[config.mk]
export PLATFORM = ihp-sg13g2
export DESIGN_NAME = panel_input_flat
export DESIGN_NICKNAME = d
export VERILOG_FILES = /design/src/rtl/panel_input_if.sv /design/src/rtl/panel_input.sv /design/src/flat_wrapper.sv
export SDC_FILE = /design/constraint.sdc
export NUM_CORES = 1
export LEC_CHECK = 0
export ABC_AREA = 1
export BUFFER_PORTS_ARGS = -buffer_cell sg13g2_buf_2
export CAP_MARGIN = 20
export CORE_AREA = 22 22 162 165
export CTS_BUF_LIST = sg13g2_buf_8
export CTS_CLUSTER_DIAMETER = 80
export DETAILED_ROUTE_END_ITERATION = 10
export DIE_AREA = 0 0 184 187
export GPL_ROUTABILITY_DRIVEN = 0
export SETUP_SLACK_MARGIN = 0.1
export SYNTH_ARGS = -nofsm -noshare
export SYNTH_HDL_FRONTEND = slang
export SYNTH_SLANG_ARGS = --single-unit
[constraint.sdc]
create_clock -name clock -period 2.6 [get_ports clock]
set_clock_uncertainty 0.2 [all_clocks]
set_input_delay 0.52 -clock clock [delete_from_list [all_inputs] [get_ports clock]]
set_output_delay 0.52 -clock clock [all_outputs]
set_load 0.005 [all_outputs]
[src/rtl/panel_input_if.sv]
// Board-side bundle for panel_input: raw switch/button pins in, conditioned
// controls and CPU clock-enable status out.
interface panel_input_if #(
  parameter int NUM_SW  = 16,
  parameter int NUM_BTN = 5
) ();
  logic [NUM_SW-1:0]  sw_raw;
  logic [NUM_BTN-1:0] btn_raw;
  logic [NUM_SW-1:0]  sw_sync;
  logic [NUM_BTN-1:0] btn_level;
  logic [NUM_BTN-1:0] btn_press;
  logic [NUM_BTN-1:0] btn_release;
  logic               cpu_en;
  logic               halted;
  logic [31:0]        en_count;

  modport master (
    output sw_raw, btn_raw,
    input  sw_sync, btn_level, btn_press, btn_release, cpu_en, halted, en_count
  );

  modport slave (
    input  sw_raw, btn_raw,
    output sw_sync, btn_level, btn_press, btn_release, cpu_en, halted, en_count
  );
endinterface

[src/rtl/panel_input.sv]
// panel_input: switch synchronizers, button debouncers with press/release pulses and
// the run/halt/single-step FSM driving cpu_en. Auto-repeat step: PANEL_INPUT_AUTOREPEAT_EN.
module panel_input #(
  parameter int NUM_SW          = 16,
  parameter int NUM_BTN         = 5,
  parameter int DEBOUNCE_CYCLES = 16,
  parameter int RUN_SW          = 0,
  parameter int STEP_BTN        = 0,
  parameter int REPEAT_DELAY    = 64,
  parameter int REPEAT_PERIOD   = 16
) (
  input  logic         clock,
  input  logic         reset,
  panel_input_if.slave io
);

  localparam int DB_W = $clog2(DEBOUNCE_CYCLES);

  typedef enum logic [1:0] {
    S_HALT,
    S_RUN,
    S_STEP
  } state_t;

  logic [NUM_SW-1:0]  sw_s1, sw_s2;
  logic [NUM_BTN-1:0] btn_s1, btn_s2;
  logic [NUM_BTN-1:0] level_q, press_q, rel_q;
  logic [DB_W-1:0]    db_cnt [NUM_BTN];

  state_t      state, state_next;
  logic        cpu_en_q;
  logic [31:0] en_count_q;
  logic        run_sw;
  logic        step_req;

  // NOTE: sequential state uses non-blocking assignments so every flop samples
  // pre-edge values; blocking here would collapse the two synchronizer stages.
  always_ff @(posedge clock) begin
    if (reset) begin
      sw_s1   <= '0;
      sw_s2   <= '0;
      btn_s1  <= '0;
      btn_s2  <= '0;
      level_q <= '0;
      press_q <= '0;
      rel_q   <= '0;
      // NOTE: the debounce counter array is reset explicitly; a press in flight
      // at reset must restart its full stable-time count afterwards.
      for (int i = 0; i < NUM_BTN; i++) db_cnt[i] <= '0;
    end else begin
      sw_s1   <= io.sw_raw;
      sw_s2   <= sw_s1;
      btn_s1  <= io.btn_raw;
      btn_s2  <= btn_s1;
      press_q <= '0;
      rel_q   <= '0;
      for (int i = 0; i < NUM_BTN; i++) begin
        if (btn_s2[i] == level_q[i]) begin
          db_cnt[i] <= '0;
        end else if (db_cnt[i] == DB_W'(DEBOUNCE_CYCLES - 1)) begin
          db_cnt[i]  <= '0;
          level_q[i] <= btn_s2[i];
          press_q[i] <= btn_s2[i];
          rel_q[i]   <= ~btn_s2[i];
        end else begin
          db_cnt[i] <= db_cnt[i] + 1'b1;
        end
      end
    end
  end

  assign run_sw = sw_s2[RUN_SW];

`ifdef PANEL_INPUT_AUTOREPEAT_EN
  localparam int RPT_W = $clog2(REPEAT_DELAY + 1);

  logic [RPT_W-1:0] rpt_cnt;
  logic             rpt_fire;

  assign rpt_fire = (state == S_HALT) && level_q[STEP_BTN] &&
                    (rpt_cnt == RPT_W'(REPEAT_DELAY - 1));

  // Counts held cycles since the debounced press; rewinds by one period after each fire.
  always_ff @(posedge clock) begin
    if (reset) begin
      rpt_cnt <= '0;
    end else if (!level_q[STEP_BTN] || state == S_RUN || state_next == S_RUN) begin
      rpt_cnt <= '0;
    end else if (rpt_fire) begin
      rpt_cnt <= RPT_W'(REPEAT_DELAY - REPEAT_PERIOD);
    end else if (rpt_cnt != RPT_W'(REPEAT_DELAY - 1)) begin
      rpt_cnt <= rpt_cnt + 1'b1;
    end
  end

  assign step_req = press_q[STEP_BTN] | rpt_fire;
`else
  // Repeat timing has no effect in this build.
  localparam int unused_repeat_cfg = REPEAT_DELAY + REPEAT_PERIOD;

  assign step_req = press_q[STEP_BTN];
`endif

  // NOTE: next-state is defaulted before the case so no path leaves it unassigned,
  // which would otherwise infer a latch.
  always_comb begin
    state_next = state;
    unique case (state)
      S_HALT: begin
        if (run_sw)        state_next = S_RUN;
        else if (step_req) state_next = S_STEP;
      end
      S_RUN:   if (!run_sw) state_next = S_HALT;
      S_STEP:  state_next = S_HALT;
      default: state_next = S_HALT;
    endcase
  end

  always_ff @(posedge clock) begin
    if (reset) begin
      state      <= S_HALT;
      cpu_en_q   <= 1'b0;
      en_count_q <= '0;
    end else begin
      state    <= state_next;
      cpu_en_q <= (state_next != S_HALT);
      if (cpu_en_q) en_count_q <= en_count_q + 32'd1;
    end
  end

  assign io.sw_sync     = sw_s2;
  assign io.btn_level   = level_q;
  assign io.btn_press   = press_q;
  assign io.btn_release = rel_q;
  assign io.cpu_en      = cpu_en_q;
  assign io.halted      = (state == S_HALT);
  assign io.en_count    = en_count_q;

endmodule

[src/flat_wrapper.sv]
// flat-port wrapper written by rule: the top's interface ports become plain ports
module panel_input_flat 
#(
  parameter int NUM_SW          = 16,
  parameter int NUM_BTN         = 5,
  parameter int DEBOUNCE_CYCLES = 16,
  parameter int RUN_SW          = 0,
  parameter int STEP_BTN        = 0,
  parameter int REPEAT_DELAY    = 64,
  parameter int REPEAT_PERIOD   = 16
)
  (clock, reset, io_sw_raw, io_btn_raw, io_sw_sync, io_btn_level, io_btn_press, io_btn_release, io_cpu_en, io_halted, io_en_count);
  panel_input_if #(.NUM_SW(NUM_SW), .NUM_BTN(NUM_BTN)) io_i ();
  input  logic clock;
  input  logic reset;
  input wire logic [$bits(io_i.sw_raw)-1:0] io_sw_raw;
  input wire logic [$bits(io_i.btn_raw)-1:0] io_btn_raw;
  output wire logic [$bits(io_i.sw_sync)-1:0] io_sw_sync;
  output wire logic [$bits(io_i.btn_level)-1:0] io_btn_level;
  output wire logic [$bits(io_i.btn_press)-1:0] io_btn_press;
  output wire logic [$bits(io_i.btn_release)-1:0] io_btn_release;
  output wire logic [$bits(io_i.cpu_en)-1:0] io_cpu_en;
  output wire logic [$bits(io_i.halted)-1:0] io_halted;
  output wire logic [$bits(io_i.en_count)-1:0] io_en_count;
  assign io_i.sw_raw = io_sw_raw;
  assign io_i.btn_raw = io_btn_raw;
  assign io_sw_sync = io_i.sw_sync;
  assign io_btn_level = io_i.btn_level;
  assign io_btn_press = io_i.btn_press;
  assign io_btn_release = io_i.btn_release;
  assign io_cpu_en = io_i.cpu_en;
  assign io_halted = io_i.halted;
  assign io_en_count = io_i.en_count;
  panel_input #(.NUM_SW(NUM_SW), .NUM_BTN(NUM_BTN), .DEBOUNCE_CYCLES(DEBOUNCE_CYCLES), .RUN_SW(RUN_SW), .STEP_BTN(STEP_BTN), .REPEAT_DELAY(REPEAT_DELAY), .REPEAT_PERIOD(REPEAT_PERIOD)) u_core (.clock(clock), .reset(reset), .io(io_i));
endmodule
==> results.py, run 1 <==
metrics = {
    "place": {
        "place_inst": 638,
        "pre_cts_ws_ns": 0.575,
        "dp_hpwl_um": 10300,
        "placed_cell_area_um2": 9710,
        "port_buffers": 87,
    },
    "sta": {
        "period_share": 0.804,
        "tns_ns": 0,
        "slew_viol_final": 0,
        "hold_viol": 0,
        "worst_slack_ns": 0.510,
        "timing.slew.headroom": 0.904,
        "setup_viol": 0,
        "clock.fmax_mhz": 478,
        "rsz0062_at_grt": "false",
        "whs_ns": 0.0576,
        "tightestPinTransition_ns": 0.240,
        "period_minus_slack_ns": 2.09,
        "drv_fanout": 1,
    },
    "die": {
        "rows": 37,
        "start_util": 0.414,
        "core_area_um2": 19500,
        "dieArea_um2": 34400,
        "boundaryPins": 88,
        "tap_cells": 0,
        "die_y_um": 187,
        "die_width_um": 184,
    },
    "cts": {
        "cts_hold_buf": 0,
        "h-tree-depth": 4,
        "cts_tree": "built",
        "clk_pin_slew_ns": 0.03,
        "cts_root_buffer": "buf_8",
        "postCtsSetupBuffers": 0,
        "clockBufferDepth": 2,
        "cts_buffers": 17,
        "cts.sinks": 112,
        "cts_resized": 0,
        "clock_latency_ns": 0.23,
    },
    "drt": {
        "ant_nets": 0,
        "drtIter0Drc": 120,
        "vias": 3017,
        "drc": 0,
        "avgViaCountPerCell": 4.61,
        "wl_per_cell_um": 19.4,
        "drt-total-wl_um": 12700,
        "dr.pass1.iters": 4,
    },
    "final_layout": {
        "fillers": 1111,
        "final_area_um2": 10100,
        "syn_to_final_growth_pct": 25.1,
        "final_cell_mix": "dfrbpq_1, tiehi, buf_2",
        "nets": 680,
        "drive_above_1_share": 0.166,
        "diodes": 0,
        "instances_no_fill": 655,
    },
    "setup_path": {
        "startpoint_type": "flip-flop",
        "criticalPathCategory": "flip-flop to flip-flop",
        "worstPathMaxFanout": 6,
        "slowest_stage": "nand4_1",
        "worst_ep_required_time_ns": 2.51,
        "cp-end-kind": "flip-flop",
        "path_cells": "nand3_1 -> nor3_2 -> nand4_1 -> nor3_2 -> nand4_1 -> nor3_2 -> nand3_1 -> nand2b_2 -> nor2b_2",
        "worst_path_most_repeated_cell": "nor3_2",
        "cp.arrival_ns": 2.00,
        "slowest_delay_ns": 0.25,
    },
    "grt": {
        "grt-ovfl-total": 0,
        "grt_max_degree": 17,
        "grt_pass1_wl_um": 20500,
        "grt_usage": 0.0537,
        "grt_pass1_vias": 3251,
        "antenna_found_initial": 0,
    },
    "run_status": {
        "failed_checks": "max-fanout violations",
        "status": "complete, but fails checks",
    },
    "job": {
        "max_cap_viol_count": 0,
    },
    "hold_path": {
        "hold_class": "flip-flop to flip-flop",
    },
    "yosys": {
        "synth_seq_cells": 112,
        "synth_warnings": 1,
        "yosysTopAreaCellShare": 0.679,
        "ys_seq_area_frac": 0.679,
        "synthTopCellsByArea": "dfrbpq_1, nor2_1, nor2b_1, nor3_1, inv_1",
        "ys_types": 22,
        "postSynthCellCount": 436,
        "yosys.area.top_type": "dfrbpq_1",
        "syn_area_per_cell_um2": 18.5,
        "syn_area_um2": 8080,
    },
    "pwr": {
        "vdd_drop_max_mv": 3.42,
        "power-per-cell-area_nw_per_um2": 327,
        "leakagePower_nw": 632,
    },
}
-- synth_stat cells, drive strengths merged --
cell type    n
and2         3
inv         58
nor2        76
dfrbpq     112
nand2b       7
buf          9
nand3b       4
nor2b       49
xnor2        1
a22oi        5
o21ai        2
and3         3
a21oi        8
nor4         3
tiehi        1
nand2       36
nand3        5
nand4        6
nor3        48
-- per-stage QoR --
step	utilization	power [mW]
after floorplan	-	2.44
after global placement	0.497	2.47
after detailed placement	0.497	2.47
after CTS	0.517	3.34
after global routing	0.517	3.41
final	0.517	3.30
-- critical path: cells and delay by family (launching register included) --
| family | cells | cell delay (ns) |
|---|---|---|
| AND/OR/NAND/NOR | 9 | 1.54 |
| flip-flops | 1 | 0.23 |
-- area by class of cell --
type	instances	area [um2]	area share
Sequential cell	112	5490	0.543
Clock buffer	17	401	0.0397
Multi-Input combinational cell	256	2210	0.218
Timing Repair Buffer	100	884	0.0874
Tie cell	112	813	0.0804
Inverter	58	316	0.0312
-- power breakdown --
part / switching, mW / internal, mW / total [mW]
logic: 0.0448 / 0.0333 / 0.0781
registers: 0.00701 / 2.36 / 2.37
clock network: 0.374 / 0.476 / 0.851
-- flip-flops by register name (all words and copies together), names as in the netlist, 2 cells and up --
name and cells:
u_core.io.en_count 32, u_core.io.sw_sync 16, u_core.state 2, u_core.io.btn_release 5, u_core.io.btn_press 5, u_core.sw_s1 16
u_core.io.btn_level 5, u_core.db_cnt 20, u_core.btn_s2 5, u_core.btn_s1 5
-- cell families after synthesis --
group,after synthesis,share of synthesized area
xor+xnor,1,0.00180
other cells,1,0.000898
buf+inv,67,0.0471
simple gates,240,0.253
compound gates,15,0.0179
flops,112,0.679
-- metal layers --
layer   vias to the layer above  track usage  wire [um]
Metal5                        -            0          0
Metal4                        0            0         84
Metal3                       22       0.0879       5690
Metal2                     1207        0.132       6940
Metal1                     1788            -          -
-- path summary, 6_finish.rpt --
path | from | end | slack [ns] | cells after the start
worst max register to register | u_core.io.en_count[0]$_SDFFE_PP0P_ | u_core.io.en_count[26]$_SDFFE_PP0P_ | 0.51 | 9
worst min-delay path | u_core.sw_s1[6]$_SDFF_PP0_ | u_core.io.sw_sync[6]$_SDFF_PP0_ | 0.06 | 1
worst max-delay path | u_core.io.en_count[0]$_SDFFE_PP0P_ | u_core.io.en_count[26]$_SDFFE_PP0P_ | 0.51 | 9
worst min register to register | u_core.sw_s1[6]$_SDFF_PP0_ | u_core.io.sw_sync[6]$_SDFF_PP0_ | 0.06 | 1
(Power assumes the default switching activity.)
==> inputs of run 2 (changes only) <==
Settings changed: PLACE_DENSITY from default to 0.67.
Clock period 2.6 ns to 1.9 ns, I/O delays scaled along.
==> run 2 against run 1 <==
Compared with the run above:
- the flow still finishes with violations (max-fanout violations)
- cell count increased by 2.7%
- sequential cell count unchanged
- non-clock buffer count increased by 18
- first-iteration DRC count decreased by 5.0%
- total power increased by 37%
- sequential share of layout area decreased by 0.82 points
- global-route usage about the same
- via count increased by 5.5%
- combinational power increased by 41%
- die area unchanged
==> results.py, run 2 (synthesis gave the netlist of run 1 again) <==
metrics = {
    "run_status": {
        "status": "complete, but fails checks",
        "failed_checks": "max-fanout violations",
    },
    "setup_path": {
        "regToRegSetupSlack_ns": 0.12,
        "reg2reg_from": "u_core.io.en_count[3]$_SDFFE_PP0P_",
        "worst_ep_required_time_ns": 1.80,
        "worstPathMaxFanout": 4,
        "reg2reg_depth": 10,
        "cp.arrival_ns": 1.68,
        "cp-end-kind": "flip-flop",
        "startpoint_type": "flip-flop",
        "criticalPathCategory": "flip-flop to flip-flop",
        "r2r_end": "u_core.io.en_count[23]$_SDFFE_PP0P_",
    },
    "drt": {
        "wl_metal3_um": 5740,
        "metal4_length_um": 29,
        "vias": 3184,
        "dr.pass1.iters": 4,
        "drt-total-wl_um": 13000,
        "wl_per_cell_um": 19.4,
        "avgViaCountPerCell": 4.73,
        "drtIter0Drc": 114,
        "routedLengthmetal2_um": 7280,
        "drc": 0,
        "ant_nets": 0,
    },
    "sta": {
        "period_share": 0.936,
        "whs_ns": 0.0568,
        "tns_ns": 0,
        "setup_viol": 0,
        "timing.slew.headroom": 0.921,
        "clock.fmax_mhz": 562,
        "slew_viol_final": 0,
        "drv_fanout": 1,
        "period_minus_slack_ns": 1.78,
        "tightestPinTransition_ns": 0.198,
        "hold_viol": 0,
        "rsz0062_at_grt": "true",
    },
    "grt": {
        "grt_pass1_wl_um": 20600,
        "grt_max_degree": 17,
        "grt_usage": 0.0535,
        "grt-ovfl-total": 0,
        "grt_pass1_vias": 3224,
        "antenna_found_initial": 0,
    },
    "pwr": {
        "finalPower_mw": 4.52,
        "power-per-cell-area_nw_per_um2": 440,
        "vdd_drop_max_mv": 4.50,
        "leakagePower_nw": 621,
    },
    "die": {
        "rows": 37,
        "core_area_um2": 19500,
        "start_util": 0.414,
        "tap_cells": 0,
        "boundaryPins": 88,
        "die_width_um": 184,
        "dieArea_um2": 34400,
        "die_y_um": 187,
    },
    "final_layout": {
        "final_common_cell": "tiehi",
        "final_cell_mix": "tiehi, dfrbpq_1, buf_2",
        "diodes": 0,
        "instances_no_fill": 673,
        "largest_reg_flops": 32,
        "final_util": 0.526,
        "fillers": 1108,
        "drive_above_1_share": 0.175,
        "syn_to_final_growth_pct": 27.1,
        "nets": 698,
    },
    "cts": {
        "cts_hold_buf": 0,
        "clk_pin_slew_ns": 0.03,
        "h-tree-depth": 4,
        "clockBufferDepth": 2,
        "cts_buffers": 17,
        "clock_latency_ns": 0.24,
        "cts_tree": "built",
        "cts.sinks": 112,
        "cts_root_buffer": "buf_8",
    },
    "hold_path": {
        "min_from": "u_core.sw_s1[10]$_SDFF_PP0_",
        "hold_depth": 1,
        "min_to": "u_core.io.sw_sync[10]$_SDFF_PP0_",
        "hold_class": "flip-flop to flip-flop",
    },
    "place": {
        "port_buffers": 87,
        "place_inst": 641,
        "dp_hpwl_um": 10400,
    },
    "job": {
        "max_cap_viol_count": 0,
    },
}
run 2: where the power goes:
group | internal [mW] | switching [mW] | total [mW]
clock network | 0.652 | 0.516 | 1.17
logic | 0.0464 | 0.0632 | 0.110
registers | 3.24 | 0.00960 | 3.24
total | 3.93 | 0.589 | 4.52
run 2: layer usage:
metal   track usage  share of wire
Metal3       0.0843           0.44
Metal2        0.136           0.56
Metal4            0         0.0022
Metal5            0              0
run 2: how the worst max path moves through the flow:
stage	startpoint	to	slack, ns	depth (start not counted)
after floorplan	u_core.io.en_count[1]$_SDFFE_PP0P_	u_core.io.en_count[26]$_SDFFE_PP0P_	0.15	9
after global placement	u_core.io.en_count[2]$_SDFFE_PP0P_	u_core.io.en_count[26]$_SDFFE_PP0P_	0.20	9
after detailed placement	u_core.io.en_count[3]$_SDFFE_PP0P_	u_core.io.en_count[26]$_SDFFE_PP0P_	0.14	9
after CTS	u_core.io.en_count[3]$_SDFFE_PP0P_	u_core.io.en_count[26]$_SDFFE_PP0P_	0.13	9
after global routing	u_core.io.en_count[2]$_SDFFE_PP0P_	u_core.io.en_count[23]$_SDFFE_PP0P_	0.03	10
final	u_core.io.en_count[3]$_SDFFE_PP0P_	u_core.io.en_count[23]$_SDFFE_PP0P_	0.12	10
run 2: cell type report:
type | instances | area (um2) | area share
Timing Repair Buffer | 118 | 1020 | 0.0989
Tie cell | 112 | 813 | 0.0791
Sequential cell | 112 | 5490 | 0.535
Inverter | 58 | 316 | 0.0307
Clock buffer | 17 | 401 | 0.0390
Multi-Input combinational cell | 256 | 2230 | 0.217
run 2: repair_timing:
item,4_1_cts,5_1_grt
setup endpoints to repair,0,7
resized for setup,0,8
setup buffers,0,15
run 2: stage by stage:
step	area, um2	setup WS (ns)
final	10300	0.121
after global routing	10300	0.0290
after CTS	10100	0.135
after detailed placement	9730	0.138
after global placement	9730	0.197
after floorplan	8890	0.153
run 2: worst max-delay path, cell delays in order (launching register included):
cell,delay [ns]
dfrbpq_1,0.22
nand2_2,0.11
nor3_2,0.12
nand4_1,0.16
nor3_2,0.13
nand4_1,0.19
nor3_2,0.19
buf_2,0.13
and2_1,0.10
nor2_1,0.05
nor3_2,0.07
==> inputs of run 3 (changes only) <==
Settings changed: PLACE_DENSITY 0.67 to default.
Clock period 1.9 ns to 1.8 ns, I/O delays scaled along.
==> run 3 against run 2 <==
Compared with the run above:
- the flow still finishes with violations (max-fanout violations)
- non-clock buffer count grew 14
- setup slack gained 0.037 ns
- count of clock-buffer cells in the layout is the same
- maximum frequency grew 8.4%
- critical path depth shrank 1
- first-iteration DRC count shrank 24%
- core utilization grew 1.3 points
- sequential share of layout area shrank 1.1 points
- sequential power grew 6%
- critical path type unchanged
- largest power group unchanged
- highest routed layer unchanged
==> results.py, run 3 (synthesis gave the netlist of run 1 again) <==
metrics = {
    "run_status": {
        "status": "complete, but fails checks",
        "failed_checks": "max-fanout violations",
    },
    "hold_path": {
        "hold_class": "flip-flop to flip-flop",
        "hold_depth": 1,
        "min_from": "u_core.sw_s1[8]$_SDFF_PP0_",
        "min_to": "u_core.io.sw_sync[8]$_SDFF_PP0_",
    },
    "cts": {
        "h-tree-depth": 4,
        "cts_root_buffer": "buf_8",
        "clk_pin_slew_ns": 0.03,
        "cts.sinks": 112,
        "cts_buffers": 17,
        "clock_latency_ns": 0.23,
        "cts_hold_buf": 0,
        "cts_tree": "built",
        "clockBufferDepth": 2,
    },
    "die": {
        "dieArea_um2": 34400,
        "die_y_um": 187,
        "start_util": 0.414,
        "rows": 37,
        "core_area_um2": 19500,
        "die_width_um": 184,
        "boundaryPins": 88,
        "tap_cells": 0,
    },
    "pwr": {
        "internal_power_mw": 4.18,
        "switching_share": 0.135,
        "combPwrFrac": 0.024,
        "vdd_drop_max_mv": 3.05,
        "pwr-share-seq": 0.709,
        "power-per-cell-area_nw_per_um2": 459,
        "power.switching_mw": 0.654,
        "clockPowerShare": 0.268,
        "leakagePower_nw": 607,
    },
    "sta": {
        "tightestPinTransition_ns": 0.167,
        "timing.slew.headroom": 0.933,
        "rsz0062_at_grt": "true",
        "drv_fanout": 1,
        "setup_viol": 0,
        "clock.fmax_mhz": 609,
        "hold_viol": 0,
        "period_share": 0.912,
        "slew_viol_final": 0,
        "period_minus_slack_ns": 1.64,
        "tns_ns": 0,
    },
    "final_layout": {
        "instances_no_fill": 702,
        "diodes": 0,
        "seq_area_um2": 5510,
        "syn_to_final_growth_pct": 30.2,
        "multi_input_area_um2": 2280,
        "largest_reg_flops": 32,
        "drive_above_1_share": 0.198,
        "fillers": 1112,
        "final_common_cell": "tiehi",
        "final_cell_mix": "tiehi, dfrbpq_1, buf_2",
        "nets": 712,
    },
    "setup_path": {
        "r2r_end": "u_core.io.en_count[26]$_SDFFE_PP0P_",
        "worst_ep_required_time_ns": 1.71,
        "reg2reg_from": "u_core.io.cpu_en$_SDFF_PP0_",
        "worstPathMaxFanout": 5,
        "reg2reg_depth": 9,
        "cp-end-kind": "flip-flop",
        "criticalPathCategory": "flip-flop to flip-flop",
        "cp.arrival_ns": 1.55,
        "regToRegSetupSlack_ns": 0.16,
        "startpoint_type": "flip-flop",
    },
    "drt": {
        "avgViaCountPerCell": 4.53,
        "drc": 0,
        "ant_nets": 0,
        "vias": 3180,
        "wl_per_cell_um": 18.5,
        "dr.pass1.iters": 4,
        "drt-total-wl_um": 13000,
        "drtIter0Drc": 87,
    },
    "grt": {
        "antenna_found_initial": 0,
        "grt_max_degree": 17,
        "grt_pass1_wl_um": 20200,
        "grt_pass1_vias": 3263,
        "grt_usage": 0.0523,
        "grt-ovfl-total": 0,
    },
    "place": {
        "dp_hpwl_um": 10100,
        "place_inst": 643,
        "port_buffers": 87,
    },
    "job": {
        "max_cap_viol_count": 0,
    },
}
run 3: stage by stage:
stage	power [mW]	instance area [um2]	utilization	hold slack, ns	worst slack (ns)
after global placement	3.57	9750	0.499	0.0476	0.140
after detailed placement	3.57	9750	0.499	0.0478	0.0711
final	4.83	10500	0.538	0.0576	0.158
after global routing	4.98	10500	0.538	0.0526	0.0420
after CTS	4.88	10300	0.529	0.0582	0.108
after floorplan	3.53	8890	-	0.0440	0.0754
run 3: repair_timing:
action | CTS | global route
setup endpoints to repair | 2 | 9
setup buffers | 14 | 13
pin swaps | 3 | 11
gates resized for setup | 2 | 25
hold endpoints to repair | 0 | 0
run 3: worst max-delay path: stages (launching register included):
cell and delay (ns):
dfrbpq_2 0.20, nand3_1 0.11, nor3_2 0.10, nand4_1 0.16, nor3_2 0.11, nand4_1 0.20, nor3_2 0.16, nand3_1 0.15
nand2b_2 0.05, nor2b_2 0.09
run 3: metal layers:
metal   wire [um]  share of wire  vias up  track usage
Metal1          -              -     1869            -
Metal4         93         0.0072        0            0
Metal2       7060           0.54     1287        0.128
Metal3       5810           0.45       24       0.0865
Metal5          0              0        -            0
run 3: power groups by stage:
stage / Clock, mW / Sequential (mW) / Combinational [mW]
2_1_floorplan: 0 / 3.46 / 0.0691
3_3_place_gp: 0 / 3.46 / 0.111
3_5_place_dp: 0 / 3.46 / 0.112
4_1_cts: 1.35 / 3.42 / 0.113
5_1_grt: 1.42 / 3.42 / 0.133
6_report: 1.29 / 3.42 / 0.115
run 3: how the worst max path moves through the flow:
stage / cells past startpoint / startpoint / endpoint / slack, ns
final: 9 / u_core.io.cpu_en$_SDFF_PP0_ / u_core.io.en_count[26]$_SDFFE_PP0P_ / 0.16
after global routing: 14 / u_core.io.en_count[14]$_SDFFE_PP0P_ / u_core.io.en_count[27]$_SDFFE_PP0P_ / 0.04
after CTS: 14 / u_core.io.en_count[15]$_SDFFE_PP0P_ / u_core.io.en_count[27]$_SDFFE_PP0P_ / 0.11
after detailed placement: 9 / u_core.io.en_count[2]$_SDFFE_PP0P_ / u_core.io.en_count[26]$_SDFFE_PP0P_ / 0.07
after global placement: 9 / u_core.io.en_count[2]$_SDFFE_PP0P_ / u_core.io.en_count[26]$_SDFFE_PP0P_ / 0.14
after floorplan: 9 / u_core.io.en_count[1]$_SDFFE_PP0P_ / u_core.io.en_count[26]$_SDFFE_PP0P_ / 0.08
run 3: area by class of cell:
class | count | share of cell area
Clock inverter | 15 | 0.00776
Clock buffer | 17 | 0.0381
Sequential cell | 112 | 0.523
Timing Repair Buffer | 132 | 0.106
Tie cell | 112 | 0.0773
Inverter | 58 | 0.0302
Multi-Input combinational cell | 256 | 0.217
